**config.mk**
```make
export PLATFORM = ihp-sg13g2
export DESIGN_NAME = fetch_queue_flat
export DESIGN_NICKNAME = d
export VERILOG_FILES = /design/src/rtl/fetch_queue_pkg.sv /design/src/rtl/fetch_queue_if.sv /design/src/rtl/fetch_queue_storage.sv /design/src/rtl/fetch_queue.sv /design/src/flat_wrapper.sv
export SDC_FILE = /design/constraint.sdc
export NUM_CORES = 1
export LEC_CHECK = 0
export ABC_AREA = 0
export BUFFER_PORTS_ARGS = -buffer_cell sg13g2_buf_2
export CORE_MARGIN = 25
export CORE_UTILIZATION = 53
export DETAILED_ROUTE_END_ITERATION = 10
export PLACE_DENSITY = 0.79
export SETUP_SLACK_MARGIN = 0.1
export SLEW_MARGIN = 40
export SYNTH_ARGS = -nofsm -noshare
export SYNTH_HDL_FRONTEND = slang
export SYNTH_SLANG_ARGS = --single-unit
```
**constraint.sdc**
```tcl
create_clock -name clk -period 1.2 [get_ports clk]
set_clock_uncertainty 0.2 [all_clocks]
set_input_delay 0 -clock clk [delete_from_list [all_inputs] [get_ports clk]]
set_output_delay 0 -clock clk [all_outputs]
set_load 0.03 [all_outputs]
```
**src/rtl/fetch_queue_pkg.sv**
```systemverilog
// Shared types and constants for the fetch queue and its neighbouring pipeline stages.
package fetch_queue_pkg;

    localparam int unsigned XLEN = 32;

    // addi x0,x0,0; the fetch stage resets to the same word.
    localparam logic [XLEN-1:0] NOP_INSN = 32'h0000_0013;

    typedef struct packed {
        logic [XLEN-1:0] pc;
        logic [XLEN-1:0] insn;
    } fetch_entry_t;

endpackage

```
**src/rtl/fetch_queue_if.sv**
```systemverilog
// Fetch-to-decode queue bundle: enqueue side, flush, dequeue side and status.
interface fetch_queue_if #(
    parameter int unsigned DEPTH = 4,
    parameter int unsigned XLEN  = 32
);
    logic                     in_valid;
    logic [XLEN-1:0]          in_pc;
    logic [XLEN-1:0]          in_insn;
    logic                     flush;
    logic                     deq_ready;
    logic                     out_valid;
    logic [XLEN-1:0]          out_pc;
    logic [XLEN-1:0]          out_insn;
    logic                     fetch_stall;
    logic [$clog2(DEPTH):0]   count;
    logic                     overflow;

    modport master (
        output in_valid, in_pc, in_insn, flush, deq_ready,
        input  out_valid, out_pc, out_insn, fetch_stall, count, overflow
    );

    modport slave (
        input  in_valid, in_pc, in_insn, flush, deq_ready,
        output out_valid, out_pc, out_insn, fetch_stall, count, overflow
    );
endinterface

```
**src/rtl/fetch_queue_storage.sv**
```systemverilog
// Entry array for the fetch queue: one synchronous write port, one combinational read port.
module fetch_queue_storage
    import fetch_queue_pkg::*;
#(
    parameter int unsigned DEPTH = 4,
    localparam int unsigned AddrW = $clog2(DEPTH)
) (
    input  logic             clk,
    input  logic             we,
    input  logic [AddrW-1:0] waddr,
    input  fetch_entry_t     wdata,
    input  logic [AddrW-1:0] raddr,
    output fetch_entry_t     rdata
);
    fetch_entry_t mem [DEPTH];

    // Contents are qualified by the occupancy count, so no reset is needed.
    always_ff @(posedge clk) begin
        if (we) begin
            mem[waddr] <= wdata;
        end
    end

    assign rdata = mem[raddr];
endmodule

```
**src/rtl/fetch_queue.sv**
```systemverilog
// First-word fall-through instruction buffer between fetch and decode, with flush and stall.
module fetch_queue #(
    parameter int unsigned     DEPTH    = 4,
    parameter int unsigned     XLEN     = fetch_queue_pkg::XLEN,
    parameter logic [XLEN-1:0] NOP_INSN = fetch_queue_pkg::NOP_INSN
) (
    input logic          clk,
    input logic          rst,
    fetch_queue_if.slave q
);
    import fetch_queue_pkg::*;

    localparam int unsigned     PtrW     = $clog2(DEPTH);
    localparam int unsigned     CntW     = PtrW + 1;
    localparam logic [CntW-1:0] CntFull  = CntW'(DEPTH);
    localparam logic [CntW-1:0] CntStall = CntW'(DEPTH - 1);

    logic [PtrW-1:0] wr_ptr_q, wr_ptr_d;
    logic [PtrW-1:0] rd_ptr_q, rd_ptr_d;
    logic [CntW-1:0] count_q, count_d;
    logic            overflow_q, overflow_d;
    logic            full, out_valid, deq, enq, drop;
    fetch_entry_t    wr_entry, rd_entry;

    assign full      = (count_q == CntFull);
    assign out_valid = (count_q != '0) && !q.flush;
    assign deq       = out_valid && q.deq_ready;
    // A dequeue in the same cycle frees the slot, so a full queue can still accept.
    assign enq       = q.in_valid && !q.flush && (!full || deq);
    assign drop      = q.in_valid && !q.flush && full && !deq;
    assign wr_entry  = '{pc: q.in_pc, insn: q.in_insn};

    always_comb begin
        wr_ptr_d   = wr_ptr_q;
        rd_ptr_d   = rd_ptr_q;
        count_d    = count_q;
        overflow_d = overflow_q | drop;
        if (q.flush) begin
            wr_ptr_d = '0;
            rd_ptr_d = '0;
            count_d  = '0;
        end else begin
            if (enq) wr_ptr_d = wr_ptr_q + PtrW'(1);
            if (deq) rd_ptr_d = rd_ptr_q + PtrW'(1);
            count_d = count_q + CntW'(enq) - CntW'(deq);
        end
    end

    always_ff @(posedge clk or posedge rst) begin
        if (rst) begin
            wr_ptr_q   <= '0;
            rd_ptr_q   <= '0;
            count_q    <= '0;
            overflow_q <= 1'b0;
        end else begin
            wr_ptr_q   <= wr_ptr_d;
            rd_ptr_q   <= rd_ptr_d;
            count_q    <= count_d;
            overflow_q <= overflow_d;
        end
    end

    fetch_queue_storage #(
        .DEPTH (DEPTH)
    ) u_storage (
        .clk   (clk),
        .we    (enq),
        .waddr (wr_ptr_q),
        .wdata (wr_entry),
        .raddr (rd_ptr_q),
        .rdata (rd_entry)
    );

    // Stall one entry early: fetch already has one registered entry in flight.
    assign q.fetch_stall = (count_q >= CntStall) && !q.flush;
    assign q.out_valid   = out_valid;
    assign q.out_pc      = out_valid ? rd_entry.pc : '0;
    assign q.out_insn    = out_valid ? rd_entry.insn : NOP_INSN;
    assign q.count       = count_q;
    assign q.overflow    = overflow_q;
endmodule

```
**src/flat_wrapper.sv**
```systemverilog
// flat-port wrapper written by rule: the top's interface ports become plain ports
module fetch_queue_flat import fetch_queue_pkg::*;
#(
    parameter int unsigned     DEPTH    = 4,
    parameter int unsigned     XLEN     = fetch_queue_pkg::XLEN,
    parameter logic [XLEN-1:0] NOP_INSN = fetch_queue_pkg::NOP_INSN
)
  (clk, rst, q_in_valid, q_in_pc, q_in_insn, q_flush, q_deq_ready, q_out_valid, q_out_pc, q_out_insn, q_fetch_stall, q_count, q_overflow);
  fetch_queue_if #(.DEPTH(DEPTH), .XLEN(XLEN)) q_i ();
  input logic clk;
  input logic rst;
  input wire logic [$bits(q_i.in_valid)-1:0] q_in_valid;
  input wire logic [$bits(q_i.in_pc)-1:0] q_in_pc;
  input wire logic [$bits(q_i.in_insn)-1:0] q_in_insn;
  input wire logic [$bits(q_i.flush)-1:0] q_flush;
  input wire logic [$bits(q_i.deq_ready)-1:0] q_deq_ready;
  output wire logic [$bits(q_i.out_valid)-1:0] q_out_valid;
  output wire logic [$bits(q_i.out_pc)-1:0] q_out_pc;
  output wire logic [$bits(q_i.out_insn)-1:0] q_out_insn;
  output wire logic [$bits(q_i.fetch_stall)-1:0] q_fetch_stall;
  output wire logic [$bits(q_i.count)-1:0] q_count;
  output wire logic [$bits(q_i.overflow)-1:0] q_overflow;
  assign q_i.in_valid = q_in_valid;
  assign q_i.in_pc = q_in_pc;
  assign q_i.in_insn = q_in_insn;
  assign q_i.flush = q_flush;
  assign q_i.deq_ready = q_deq_ready;
  assign q_out_valid = q_i.out_valid;
  assign q_out_pc = q_i.out_pc;
  assign q_out_insn = q_i.out_insn;
  assign q_fetch_stall = q_i.fetch_stall;
  assign q_count = q_i.count;
  assign q_overflow = q_i.overflow;
  fetch_queue #(.DEPTH(DEPTH), .XLEN(XLEN), .NOP_INSN(NOP_INSN)) u_core (.clk(clk), .rst(rst), .q(q_i));
endmodule
```
* Yosys cells after proc, flatten, opt, wreduce, memory -nomap -nowiden
Memories as Yosys holds them, arrays and structs flattened.
Cells that the tools add are included.
** Operators by class
- Add/subtract/negate cells :: 4
- Multipliers :: 0
- Divide/modulo/power cells :: 0
- $lt $le $gt $ge :: 1
- Equality and inequality tests :: 1
- Shifts and indexed selects :: 0
- Muxes and demuxes :: 9
- Bitwise operators :: 1
- Reduce and logical (&&, ||, !) cells :: 14
** Operators with widths (count)
- $mux W32 :: 2
- $mux W2 :: 4
- $logic_and A1 B1 Y1 :: 7
- $add A2 B1 Y2 const B :: 2
- $reduce_bool A2 Y1 :: 2
- $add A3 B1 Y3 :: 1
- $eq A3 B3 Y1 const B :: 1
- $ge A3 B2 Y1 const B :: 1
- $logic_not A1 Y1 :: 3
- $mux W3 :: 1
- $reduce_bool A3 Y1 :: 1
- $sub A3 B1 Y3 :: 1
- $mux W1 :: 2
- $logic_or A1 B1 Y1 :: 1
- $or A1 B1 Y1 :: 1
** Word-level totals
- Bits in registers :: 8
- Bits in latches :: 0
- Bits in writable memories :: 256
- ROM bits :: 0
- Input port bits :: 69
- Output and inout port bits :: 70
- Logic and storage cells :: 35
- Memories kept :: 1
** Memory list
- u_core.u_storage.mem :: depth 4, width 64, rd ports 1, clocked after memory_dff 0, write ports 1, line fetch_queue_storage.sv:15 : fetch_entry_t mem [DEPTH];

* Depth between registers and ports, before layout
Gate-level depths: netlist of run 1.
- Depth in word-level cells :: 8
- Mapped depth :: 8
- Gate-level depth less buffers :: 4

* Modules after synthesis
A second synthesis of run 1 with hierarchy kept.
** Unflattened totals
- Cells, all modules :: 763
- Area, all modules :: 22661.9 µm²
** By module, submodules not included
- fetch_queue_storage :: times used 1, cells an instance 625, area an instance 20989.0 µm², sequential area each 12541.1 µm²
- fetch_queue :: times used 1, cells an instance 138, area an instance 1672.9 µm², sequential area each 391.9 µm²

* Worst setup path after synthesis of run 1
OpenSTA, ideal clock, no wires.
- Path type :: reg2reg
- Start :: register u_core.count_q[2] (netlist: u_core.q.count[2])
- End :: memory u_core.u_storage.mem[1][14] (netlist name)
- Library setup time :: 122 ps
- Arrival time :: 1084 ps
- Required time :: 878 ps
- Path slack :: -205 ps
- Cell stages (with the launch flop) :: 9
- Buffers on the path :: 4
- Clock period less this slack :: 1405 ps
- Path through :: dfrbpq_1 buf_16 nor2b_2 a21oi_2 nand3_1 buf_4 buf_16 buf_16 mux2_1
** On the way
- Word-level cells in the longest chain between the ends :: 7
- Elaborated cells on any way between the ends :: 9
- Classes of those cells :: eq/ne (1); mux (2); reduce/logical (6)
** RTL lines
- start, declared :: line fetch_queue.sv:20 : logic [CntW-1:0] count_q, count_d;
- start signal, assigned :: line fetch_queue.sv:58 : count_q <= count_d;
- $reduce_bool A3 Y1 :: line fetch_queue.sv:26 : assign out_valid = (count_q != '0) && !q.flush;
- $logic_and A1 B1 Y1 :: line fetch_queue.sv:26
- $logic_and A1 B1 Y1 :: line fetch_queue.sv:27 : assign deq = out_valid && q.deq_ready;
- $logic_or A1 B1 Y1 (*) :: line fetch_queue.sv:29 : assign enq = q.in_valid && !q.flush && (!full || deq);
- $logic_and A1 B1 Y1 (*) :: line fetch_queue.sv:29
- $mux W1 (*) :: line fetch_queue_storage.sv:19 : if (we) begin
- $mux W1 (implied by the code) (*) :: line fetch_queue_storage.sv:20 : mem[waddr] <= wdata;
- end, declared :: line fetch_queue_storage.sv:15
Every way passes the cells marked *; elsewhere a longest branch is shown, timed or not.

* Final worst setup path of run 1
- Start :: register u_core.rd_ptr_q[0]
- End :: output q_out_pc[14]
** On the way
- Word-level cells in the longest chain between the ends :: 2
** RTL lines
- start, declared :: line fetch_queue.sv:19 : logic [PtrW-1:0] rd_ptr_q, rd_ptr_d;
- start signal, assigned :: line fetch_queue.sv:57 : rd_ptr_q <= rd_ptr_d;
- $mem_v2 Z4 W64
- $mux W32 :: line fetch_queue.sv:77 : assign q.out_pc = out_valid ? rd_entry.pc : '0;
- end, declared :: line flat_wrapper.sv:18 : output wire logic [$bits(q_i.out_pc)-1:0] q_out_pc;
Every way passes these cells.

==> impl_results.md, run 1 <==
- #FFs+latches synth: about 260
- All-Layer GR Usage: 0.0843
- Crit-path cells: buf_16 -> buf_2 -> mux4_1 -> and2_1 -> buf_8
- Row count: 54
- WL/cell: around 33 um
- Avg Inst Size Synth: between 20 and 30 sq um
- Failing checks: negative setup slack
- Placed instance area: between 0.02 and 0.03 sq mm
- Clk buf depth: 3
- Slew Viols, Final: 0
- Worst Setup Slack, final: -0.219 ns
- Crit. End Element: output pin
- Drt drc: 0
- WL Metal4: just over 600 um
- CTS tree: done
- GRT Residual Overflow: 0
- Core Box Area: ~0.042 sq mm
- RSZ-0062 raised after global routing: yes
- Number of H-tree levels: 3
- Most common cell after layout, fill and taps aside: dfrbpq_1
- I/O pins: 139
- Final std cells w/o fill: around 1300
- Hold_ws: 0.0560 ns
- Commonest non-fill, non-tap cells in the layout: 260 x dfrbpq_1, 256 x tiehi, 251 x mux2_1
- RD Place Congestion: approximately 0.52
- Sequential fraction of the synthesis area: 0.577
- Final TNS setup: -38.92 ns
- Final WL: 43900 um
- # fillers: about 1400
- Max_slew headroom: 0.904
- Netlist cell types: 34
- Antenna diodes: 0
- Initial antenna violation count: 0
- Finish-stage setup viols: roughly 320
- Part of the cycle the worst path needs: 1.18
- Synthesized area: ~0.022 sq mm
- Dpl ws: -0.170 ns
- Tmin final: approximately 1.4 ns
- Vias: ~7600
- Die X-Extent: 256 um
- WP data arrival: 1.22 ns
- Worst Setup SP: u_core.rd_ptr_q[0]$_DFFE_PP0P_
- Tapcells: 0
- CP Buf/Inv Count: 3
- Yosys warns: 1
- Initial Util: 0.536
- Final Cell Area: ~0.032 sq mm
- Hold Fails Final Rpt: 0
- Worst Max-Slew Pin Slew: around 0.24 ns
- Worst vdd ir: approximately 10 mV
- Max-fanout violation count: 0
- Hold_sp: q_flush
- Dpl hpwl: 28900 um
- Die Ht: 256 um
- Status: finished with violations
- Vias per std cell: ~5.6
- Critical path's slowest cell: mux4_1
- IO buf count: about 140
- R2R Path Start: u_core.q.count[2]$_DFF_PP0_
- Main synth FF type: dfrbpq_1
- DR WL Metal3: 17600 um
- ANT nets after route: 0
- Critical path class: reg -> out
- Clock Latency Late Sink: around 0.30 ns
- Hold Crit Class: in -> reg
- Cell family with most CP delay: buffers and inverters
- Hold path cells: 5
- Layout cell share with drive strength beyond 1: 0.251
- Total clock buffers created by CTS: 42
- Hold EP: u_core.u_storage.mem[2][12]$_DFFE_PP_
- Setup crit start kind: flip-flop
- Critical Path RT: 1.00 ns
- PnR Total Power: roughly 28 mW
- Largest net degree at the start of global routing: 9
- First-pass GRT wire length: approximately 64000 um
- R2R depth: 8
- CTS sink count: 264
- PD cells: 862 mW/mm^2
- Register-to-register setup slack: -0.18 ns
- Max Cap Viol: 0
- Syn Inst Count: 758
- CP max FO: 7
- Sequential Area: around 0.013 sq mm
- Metal2 wire length: around 26000 um
- Clk slew on worst S/H paths: around 0.03 ns
- Leakage: about 1000 nW
- Layout net count: approximately 1400
- Fmax: 705 MHz
- Synth-to-layout area growth: 44.0%
- Max stage delay on crit path: 0.27 ns
- DR iter-0 viols: roughly 430
- DP Cell Count: 1198
- Die area: around 0.065 sq mm
- Pre-antenna DRT Iters: 4
- Root Buffer Master: buf_8
- Final Util: 0.771
- Multi-input gate area: roughly 0.008 sq mm
- Vias in the first global route: about 8400
- Reg2reg end: u_core.u_storage.mem[1][43]$_DFFE_PP_
[cell type report]
class	count	share of cell area
inverters	4	0.000844
repair buffers	343	0.223
clock buffers	49	0.0628
flip-flops and latches	264	0.401
tie cells	256	0.0576
multi-input cells	432	0.255
[worst max path at each step]
stage                                                 end  cells after the start
global placement    u_core.u_storage.mem[3][62]$_DFFE_PP_                      6
floorplan           u_core.u_storage.mem[3][10]$_DFFE_PP_                      7
detailed placement  u_core.u_storage.mem[3][62]$_DFFE_PP_                      6
global route                                 q_out_pc[22]                      6
finish                                       q_out_pc[14]                      5
CTS                                          q_out_pc[10]                      7
[cells in the mapped netlist, types with 5 or more instances]
master | count | share of area
dfrbpq_1 | 264 | 0.58
mux2_1 | 251 | 0.20
mux4_1 | 64 | 0.11
and2_1 | 61 | 0.025
buf_8 | 19 | 0.020
buf_16 | 13 | 0.026
buf_1 | 9 | 0.0029
buf_2 | 9 | 0.0036
nor2_1 | 9 | 0.0029
a21oi_1 | 7 | 0.0028
buf_4 | 7 | 0.0045
nand2b_1 | 7 | 0.0028
mux2_2 | 5 | 0.0045
[state kept, by name, indices dropped and copies added (netlist names)]
signal                flops
u_core.rd_ptr_q           2
u_core.q.overflow         1
u_core.u_storage.mem    256
u_core.wr_ptr_q           2
u_core.q.count            3
[report_power, final]
group | internal (mW) | switching, mW
Combinational | 2.60 | 1.23
Clock | 5.37 | 2.62
Sequential | 15.1 | 0.894
Total | 23.1 | 4.74
[cell families after synthesis]
kind of cell              Yosys count  share of synthesized area
buffers and inverters              61                     0.0586
DFF                               264                      0.577
other                               1                   0.000324
AOI/OAI and AO/OA                  11                    0.00494
muxes                             320                      0.317
xor gates and xnor gates            4                    0.00259
and+or+nand+nor                    97                     0.0398
[per-layer routing]
layer	vias up	global-route usage	share of wire
Metal1	3981	-	-
Metal2	3524	0.221	0.58
Metal3	99	0.125	0.40
Metal4	2	0.00113	0.014
Metal5	-	0	0.000091
[timing repair]
item | CTS | global route
setup endpoints to repair | 325 | 331
hold buffers | 70 | 0
setup buffers | 18 | 13
gates resized for setup | 220 | 61
gates cloned | 0 | 0
endpoints found under the hold margin | 272 | 0
pin swaps | 6 | 10
[worst min-delay path, delay by kind of cell]
family	cells	cell delay, ns
buffers and inverters	2	0.19
muxes	1	0.10
and+or+nand+nor	2	0.21
Note: power is estimated with default switching activity, not from simulation.
==> inputs of run 2 (changes only) <==
- CORE_MARGIN: 25 -> 24
==> run 2 against run 1 <==
The run still ends with negative setup slack unresolved. Maximum frequency fell by 3.3%. Wire length rose by 3.2%. Sequential share of layout area rose by 0.62 points. Final area fell by 1.5%. Non-clock buffer count rose by 9. Sequential cell count did not move. Die area fell by 1.6%. Worst setup slack got worse by 0.049 ns. Critical path type is now reg -> reg.
==> impl_results.md, run 2 (synthesis gave the netlist of run 1 again) <==
- Status: finished with violations
- Failing checks: negative setup slack
- Sw Share: 0.174 (+0.00341)
- Internal Dissipation: 23.0 mW (-0.44%)
- Initial Util: 0.544 (+0.00883)
- Max_slew headroom: 0.886 (-0.0173)
- WL Metal4: 698 um (+14%)
- Dpl hpwl: 28600 um (-1.2%)
- Core Box Area: 0.0412 sq mm (-1.6%)
- CTS sink count: 264 (unchanged)
- Final WL: 45300 um (+3.2%)
- Hold_sp: q_flush
- Final Util: 0.772 (+0.000944)
- DR iter-0 viols: 375 (-12%)
- Worst Max-Slew Pin Slew: 0.285 ns (+0.0434 ns)
- Vias per std cell: 5.77 (+2.2%)
- Switching power: 4.84 mW (+2.0%)
- Largest register by flop count: u_core.u_storage.mem
- CTS tree: done
- Max-fanout violation count: 0 (unchanged)
- Clock share of power: 0.290 (+0.003)
- R2R Path Start: u_core.q.count[2]$_DFF_PP0_
- Clock Latency Late Sink: 0.31 ns (about the same)
- WL/cell: 33.4 um (+2.5%)
- First-pass GRT wire length: 64400 um (+1.2%)
- Hold Fails Final Rpt: 0 (unchanged)
- Drt drc: 0 (unchanged)
- Part of the cycle the worst path needs: 1.22 (+0.0405)
- Total clock buffers created by CTS: 42 (unchanged)
- Commonest non-fill, non-tap cells in the layout: 259 x dfrbpq_1, 256 x tiehi, 251 x mux2_1
- Max reg flops: 256 (unchanged)
- Layout net count: 1421 (+0.64%)
- Clk slew on worst S/H paths: 0.03 ns (about the same)
- Tapcells: 0 (unchanged)
- All-Layer GR Usage: 0.0855 (+0.00123)
- Critical path class: reg -> reg
- DP Cell Count: 1204 (+0.50%)
- Pre-antenna DRT Iters: 4 (unchanged)
- Largest net degree at the start of global routing: 9 (unchanged)
- Finish-stage setup viols: 324 (+0.93%)
- Fmax: 682 MHz (-3.3%)
- Dpl ws: -0.147 ns (+0.0228 ns)
- Leakage: 964 nW (-2.8%)
- RD Place Congestion: 0.522 (+1.0%)
- IO buf count: 138 (unchanged)
- Setup crit start kind: flip-flop
- PD cells: 875 mW/mm^2 (+1.5%)
- I/O pins: 139 (unchanged)
- Tmin final: 1.47 ns (+0.0486 ns)
- Worst Setup SP: u_core.q.count[2]$_DFF_PP0_
- Final std cells w/o fill: 1357 (+0.67%)
- ANT nets after route: 0 (unchanged)
- Critical Path RT: 1.18 ns (+0.18 ns)
- Antenna diodes: 0 (unchanged)
- Synth-to-layout area growth: 41.8%
- Die area: 0.0643 sq mm (-1.6%)
- DR WL Metal3: 18300 um (+3.8%)
- PnR Total Power: 27.8 mW (about the same)
- Combinational power share: 0.134 (-0.004)
- Final TNS setup: -64.66 ns (-25.74 ns)
- Slew Viols, Final: 0 (unchanged)
- Die X-Extent: 254 um (-0.78%)
- RSZ-0062 raised after global routing: yes
- WP data arrival: 1.45 ns (+0.23 ns)
- Vias in the first global route: 8556 (+2.4%)
- Metal2 wire length: 26300 um (+2.5%)
- Die Ht: 254 um (-0.78%)
- Crit. End Element: flip-flop
- Row count: 53 (-1.9%)
- Vias: 7826 (+2.9%)
- Hold Crit Class: in -> reg
- Worst vdd ir: 11.3 mV (+9.6%)
- Number of H-tree levels: 3 (unchanged)
- GRT Residual Overflow: 0 (unchanged)
- Clk buf depth: 3 (unchanged)
- Layout cell share with drive strength beyond 1: 0.245 (-0.00535)
- CP max FO: 8 (+1)
- Worst Setup Slack, final: -0.267 ns (-0.0486 ns)
- Initial antenna violation count: 0 (unchanged)
- Max Cap Viol: 0 (unchanged)
- Sequential power share: 0.576 (about the same)
- Root Buffer Master: buf_8
- Most common cell after layout, fill and taps aside: dfrbpq_1
run 2: per-layer routing:
layer | global-route usage | vias to the layer above | part of all wire
Metal1 | - | 3993 | -
Metal2 | 0.220 | 3755 | 0.58
Metal3 | 0.131 | 78 | 0.40
Metal4 | 0.000602 | 0 | 0.015
Metal5 | 0 | - | 0
run 2: final cells by class:
| type | count | area [sq um] |
|---|---|---|
| clock buffer | 49 | 2030 |
| fill | 1331 | 9380 |
| inverter | 4 | 27.2 |
| multi-input combinational | 432 | 8190 |
| sequential | 264 | 12900 |
| tie | 256 | 1860 |
| timing repair buffer | 352 | 6740 |
run 2: repair_timing:
item | CTS | global route
endpoints found under the setup margin | 326 | 329
pin swaps | 7 | 12
hold buffers | 69 | 0
endpoints found under the hold margin | 272 | 0
gates cloned | 0 | 0
resized for setup | 146 | 87
setup buffers | 21 | 14
run 2: metrics by stage:
stage | cell area (sq um) | hold WS [ns]
CTS | 30700 | 0.00771
detailed placement | 25800 | 0.0191
global placement | 25800 | 0.0183
finish | 31800 | 0.0415
floorplan | 24400 | -0.0709
global route | 31800 | 0.0227
run 2: final timing paths:
kind                            slack (ns)                                     to  depth (start not counted)
worst min-delay path                  0.04         u_core.wr_ptr_q[0]$_DFFE_PP0P_                          4
worst max-delay path                 -0.27  u_core.u_storage.mem[3][52]$_DFFE_PP_                          8
min in group asynchronous             0.34            u_core.q.count[1]$_DFF_PP0_                          3
max in group asynchronous             0.43         u_core.rd_ptr_q[0]$_DFFE_PP0P_                          3
worst max register to register       -0.27  u_core.u_storage.mem[3][52]$_DFFE_PP_                          8
worst min register to register        0.10            u_core.q.overflow$_DFF_PP0_                          1
run 2: power by group through the flow:
stage / sequential (mW) / combinational, mW / clock (mW)
2_1_floorplan: 15.7 / 2.52 / 0
3_3_place_gp: 16.0 / 3.01 / 0
3_5_place_dp: 16.0 / 3.08 / 0
4_1_cts: 16.0 / 3.47 / 8.05
5_1_grt: 16.2 / 3.99 / 8.42
6_report: 16.0 / 3.73 / 8.06
run 2: worst max-delay path: stages, from the launching register on:
cell and delay [ns]:
dfrbpq_2 0.19, buf_1 0.07, nor2b_2 0.10, and2_2 0.11
nor4_2 0.14, buf_2 0.16, buf_16 0.11, buf_16 0.09
mux2_1 0.16
==> inputs of run 3 (changes only) <==
==> constraint.sdc (replaced) <==
create_clock -name clk -period 1.2 [get_ports clk]
set_clock_uncertainty 0.2 [all_clocks]
set_input_delay 0.24 -clock clk [delete_from_list [all_inputs] [get_ports clk]]
set_output_delay 0.24 -clock clk [all_outputs]
set_load 0.03 [all_outputs]
==> run 3 against run 2 <==
Sequential power hardly changed. Sequential cell count stayed put. Critical path type is now reg -> out. Largest power group unchanged. Worst setup slack worse by 0.17 ns. Critical path depth is 2 lower. Highest routed layer unchanged. The flow still finishes with violations (negative setup slack).
==> impl_results.md, run 3 (synthesis gave the netlist of run 1 again) <==
- Status: finished with violations
- Failing checks: negative setup slack
- Tapcells: 0 (unchanged)
- Layout net count: 1419 (-0.14%)
- Core Box Area: 0.0412 sq mm (unchanged)
- Placed instance area: 0.0265 sq mm (+2.8%)
- Hold EP: u_core.q.overflow$_DFF_PP0_
- Critical path class: reg -> out
- Drt drc: 0 (unchanged)
- Row count: 53 (unchanged)
- Hold Crit Class: in -> reg
- CP max FO: 8 (unchanged)
- Max_slew headroom: 0.895 (+0.00805)
- Worst Setup Slack, final: -0.440 ns (-0.173 ns)
- Setup crit start kind: flip-flop
- Pre-antenna DRT Iters: 4 (unchanged)
- Clock Latency Late Sink: 0.31 ns (about the same)
- I/O pins: 139 (unchanged)
- Part of the cycle the worst path needs: 1.37 (+0.144)
- Layout cell share with drive strength beyond 1: 0.285 (+0.0395)
- DR WL Metal3: 16900 um (-7.7%)
- Dpl hpwl: 29100 um (+1.8%)
- Largest register by flop count: u_core.u_storage.mem
- Vias: 7556 (-3.5%)
- Clk buf depth: 3 (unchanged)
- Hold_sp: q_in_valid
- Hold path cells: 5 (+1)
- PD cells: 857 mW/mm^2 (-2.1%)
- Vias per std cell: 5.58 (-3.3%)
- Synth-to-layout area growth: 45.3%
- # fillers: 1234 (-7.3%)
- Final Cell Area: 0.0326 sq mm (+2.5%)
- Root Buffer Master: buf_8
- WP data arrival: 1.20 ns (-0.25 ns)
- RD Place Congestion: 0.526 (+0.73%)
- CTS sink count: 264 (unchanged)
- Total clock buffers created by CTS: 42 (unchanged)
- WL Metal4: 453 um (-35%)
- First-pass GRT wire length: 64500 um (+0.23%)
- Antenna diodes: 0 (unchanged)
- PnR Total Power: 27.9 mW (+0.36%)
- Initial Util: 0.544 (unchanged)
- All-Layer GR Usage: 0.0863 (+0.000710)
- Most common cell after layout, fill and taps aside: dfrbpq_1
- Dpl ws: -0.459 ns (-0.311 ns)
- Hold_ws: 0.100 ns (+0.0588 ns)
- Metal2 wire length: 26600 um (+0.92%)
- Die Ht: 254 um (unchanged)
- Hold Fails Final Rpt: 0 (unchanged)
- Initial antenna violation count: 0 (unchanged)
- RSZ-0062 raised after global routing: yes
- Commonest non-fill, non-tap cells in the layout: 259 x dfrbpq_1, 256 x tiehi, 251 x mux2_1
- Vias in the first global route: 8486 (-0.82%)
- Register-to-register setup slack: -0.25 ns (+0.02 ns)
- Reg2reg end: u_core.u_storage.mem[3][27]$_DFFE_PP_
- R2R Path Start: u_core.q.count[1]$_DFF_PP0_
- Worst Max-Slew Pin Slew: 0.264 ns (-0.0202 ns)
- Die area: 0.0643 sq mm (unchanged)
- Tmin final: 1.64 ns (+0.173 ns)
- DR iter-0 viols: 353 (-5.9%)
- R2R depth: 9 (+1)
- Leakage: 956 nW (-0.82%)
- Slew Viols, Final: 0 (unchanged)
- Die X-Extent: 254 um (unchanged)
- CTS tree: done
- Finish-stage setup viols: 324 (unchanged)
- Max-fanout violation count: 0 (unchanged)
- Max reg flops: 256 (unchanged)
- Number of H-tree levels: 3 (unchanged)
- Crit. End Element: output pin
- IO buf count: 138 (unchanged)
- Max Cap Viol: 0 (unchanged)
- Fmax: 610 MHz (-11%)
- Critical Path RT: 0.76 ns (-0.42 ns)
- WL/cell: 32.4 um (-3.0%)
- Largest net degree at the start of global routing: 9 (unchanged)
- Clk slew on worst S/H paths: 0.03 ns (about the same)
- ANT nets after route: 0 (unchanged)
- Worst vdd ir: 24.6 mV (+120%)
- GRT Residual Overflow: 0 (unchanged)
- Final WL: 43900 um (-3.1%)
[run 3: cell count changes in the layout (fill, tap and decap cells not counted), sizes merged]
cell         change
dlygate4sd3      -3
buf              +2
dlygate4sd2      -1
[run 3: where the power goes]
part | switching (mW) | internal, mW
Combinational | 1.23 | 2.66
Sequential | 0.893 | 15.1
Clock | 2.65 | 5.37
[run 3: worst max-delay path by stage]
stage,start,to,slack (ns),cells after the start
global route,u_core.rd_ptr_q[0]$_DFFE_PP0P_,q_out_insn[18],-0.52,5
finish,u_core.rd_ptr_q[0]$_DFFE_PP0P_,q_out_insn[7],-0.44,6
floorplan,u_core.q.count[2]$_DFF_PP0_,u_core.u_storage.mem[3][10]$_DFFE_PP_,-0.13,7
detailed placement,q_deq_ready,u_core.u_storage.mem[3][12]$_DFFE_PP_,-0.46,9
global placement,q_flush,q_out_pc[20],-0.19,6
CTS,u_core.rd_ptr_q[0]$_DFFE_PP0P_,q_out_pc[31],-0.46,5
[run 3: stage by stage]
stage          utilization  setup TNS [ns]  std cells
4_1_cts              0.769          -64.62       1338
3_3_place_gp         0.645          -44.48       1209
5_1_grt              0.791          -96.72       1355
3_5_place_dp         0.645          -49.30       1210
2_1_floorplan            -          -34.23       1013
6_report             0.791          -76.62       1355
[run 3: repair_timing]
| action | 4_1_cts | 5_1_grt |
|---|---|---|
| setup buffers | 14 | 17 |
| hold endpoints to repair | 259 | 0 |
| endpoints found under the setup margin | 326 | 329 |
| pin swaps | 37 | 17 |
| hold buffers | 65 | 0 |
| resized for setup | 189 | 64 |
[run 3: area by class of cell]
type | instances | area, sq um | share of cell area
clock buffers | 49 | 2030 | 0.0622
flip-flops and latches | 264 | 12900 | 0.397
tie cells | 256 | 1860 | 0.0571
inverters | 4 | 27.2 | 0.000836
repair buffers | 350 | 7410 | 0.228
multi-input cells | 432 | 8290 | 0.255
[run 3: layer usage]
metal / up-vias / GRT usage / share of wire
Metal1: 4000 / - / -
Metal2: 3484 / 0.232 / 0.61
Metal3: 72 / 0.124 / 0.38
Metal4: 0 / 0.000268 / 0.010
Metal5: - / 0 / 0
[run 3: worst max-delay path: stages (launching register included)]
cell and delay [ns]:
dfrbpq_2 0.23, buf_16 0.11, buf_8 0.08, buf_16 0.07
mux4_1 0.21, and2_2 0.10, buf_8 0.08
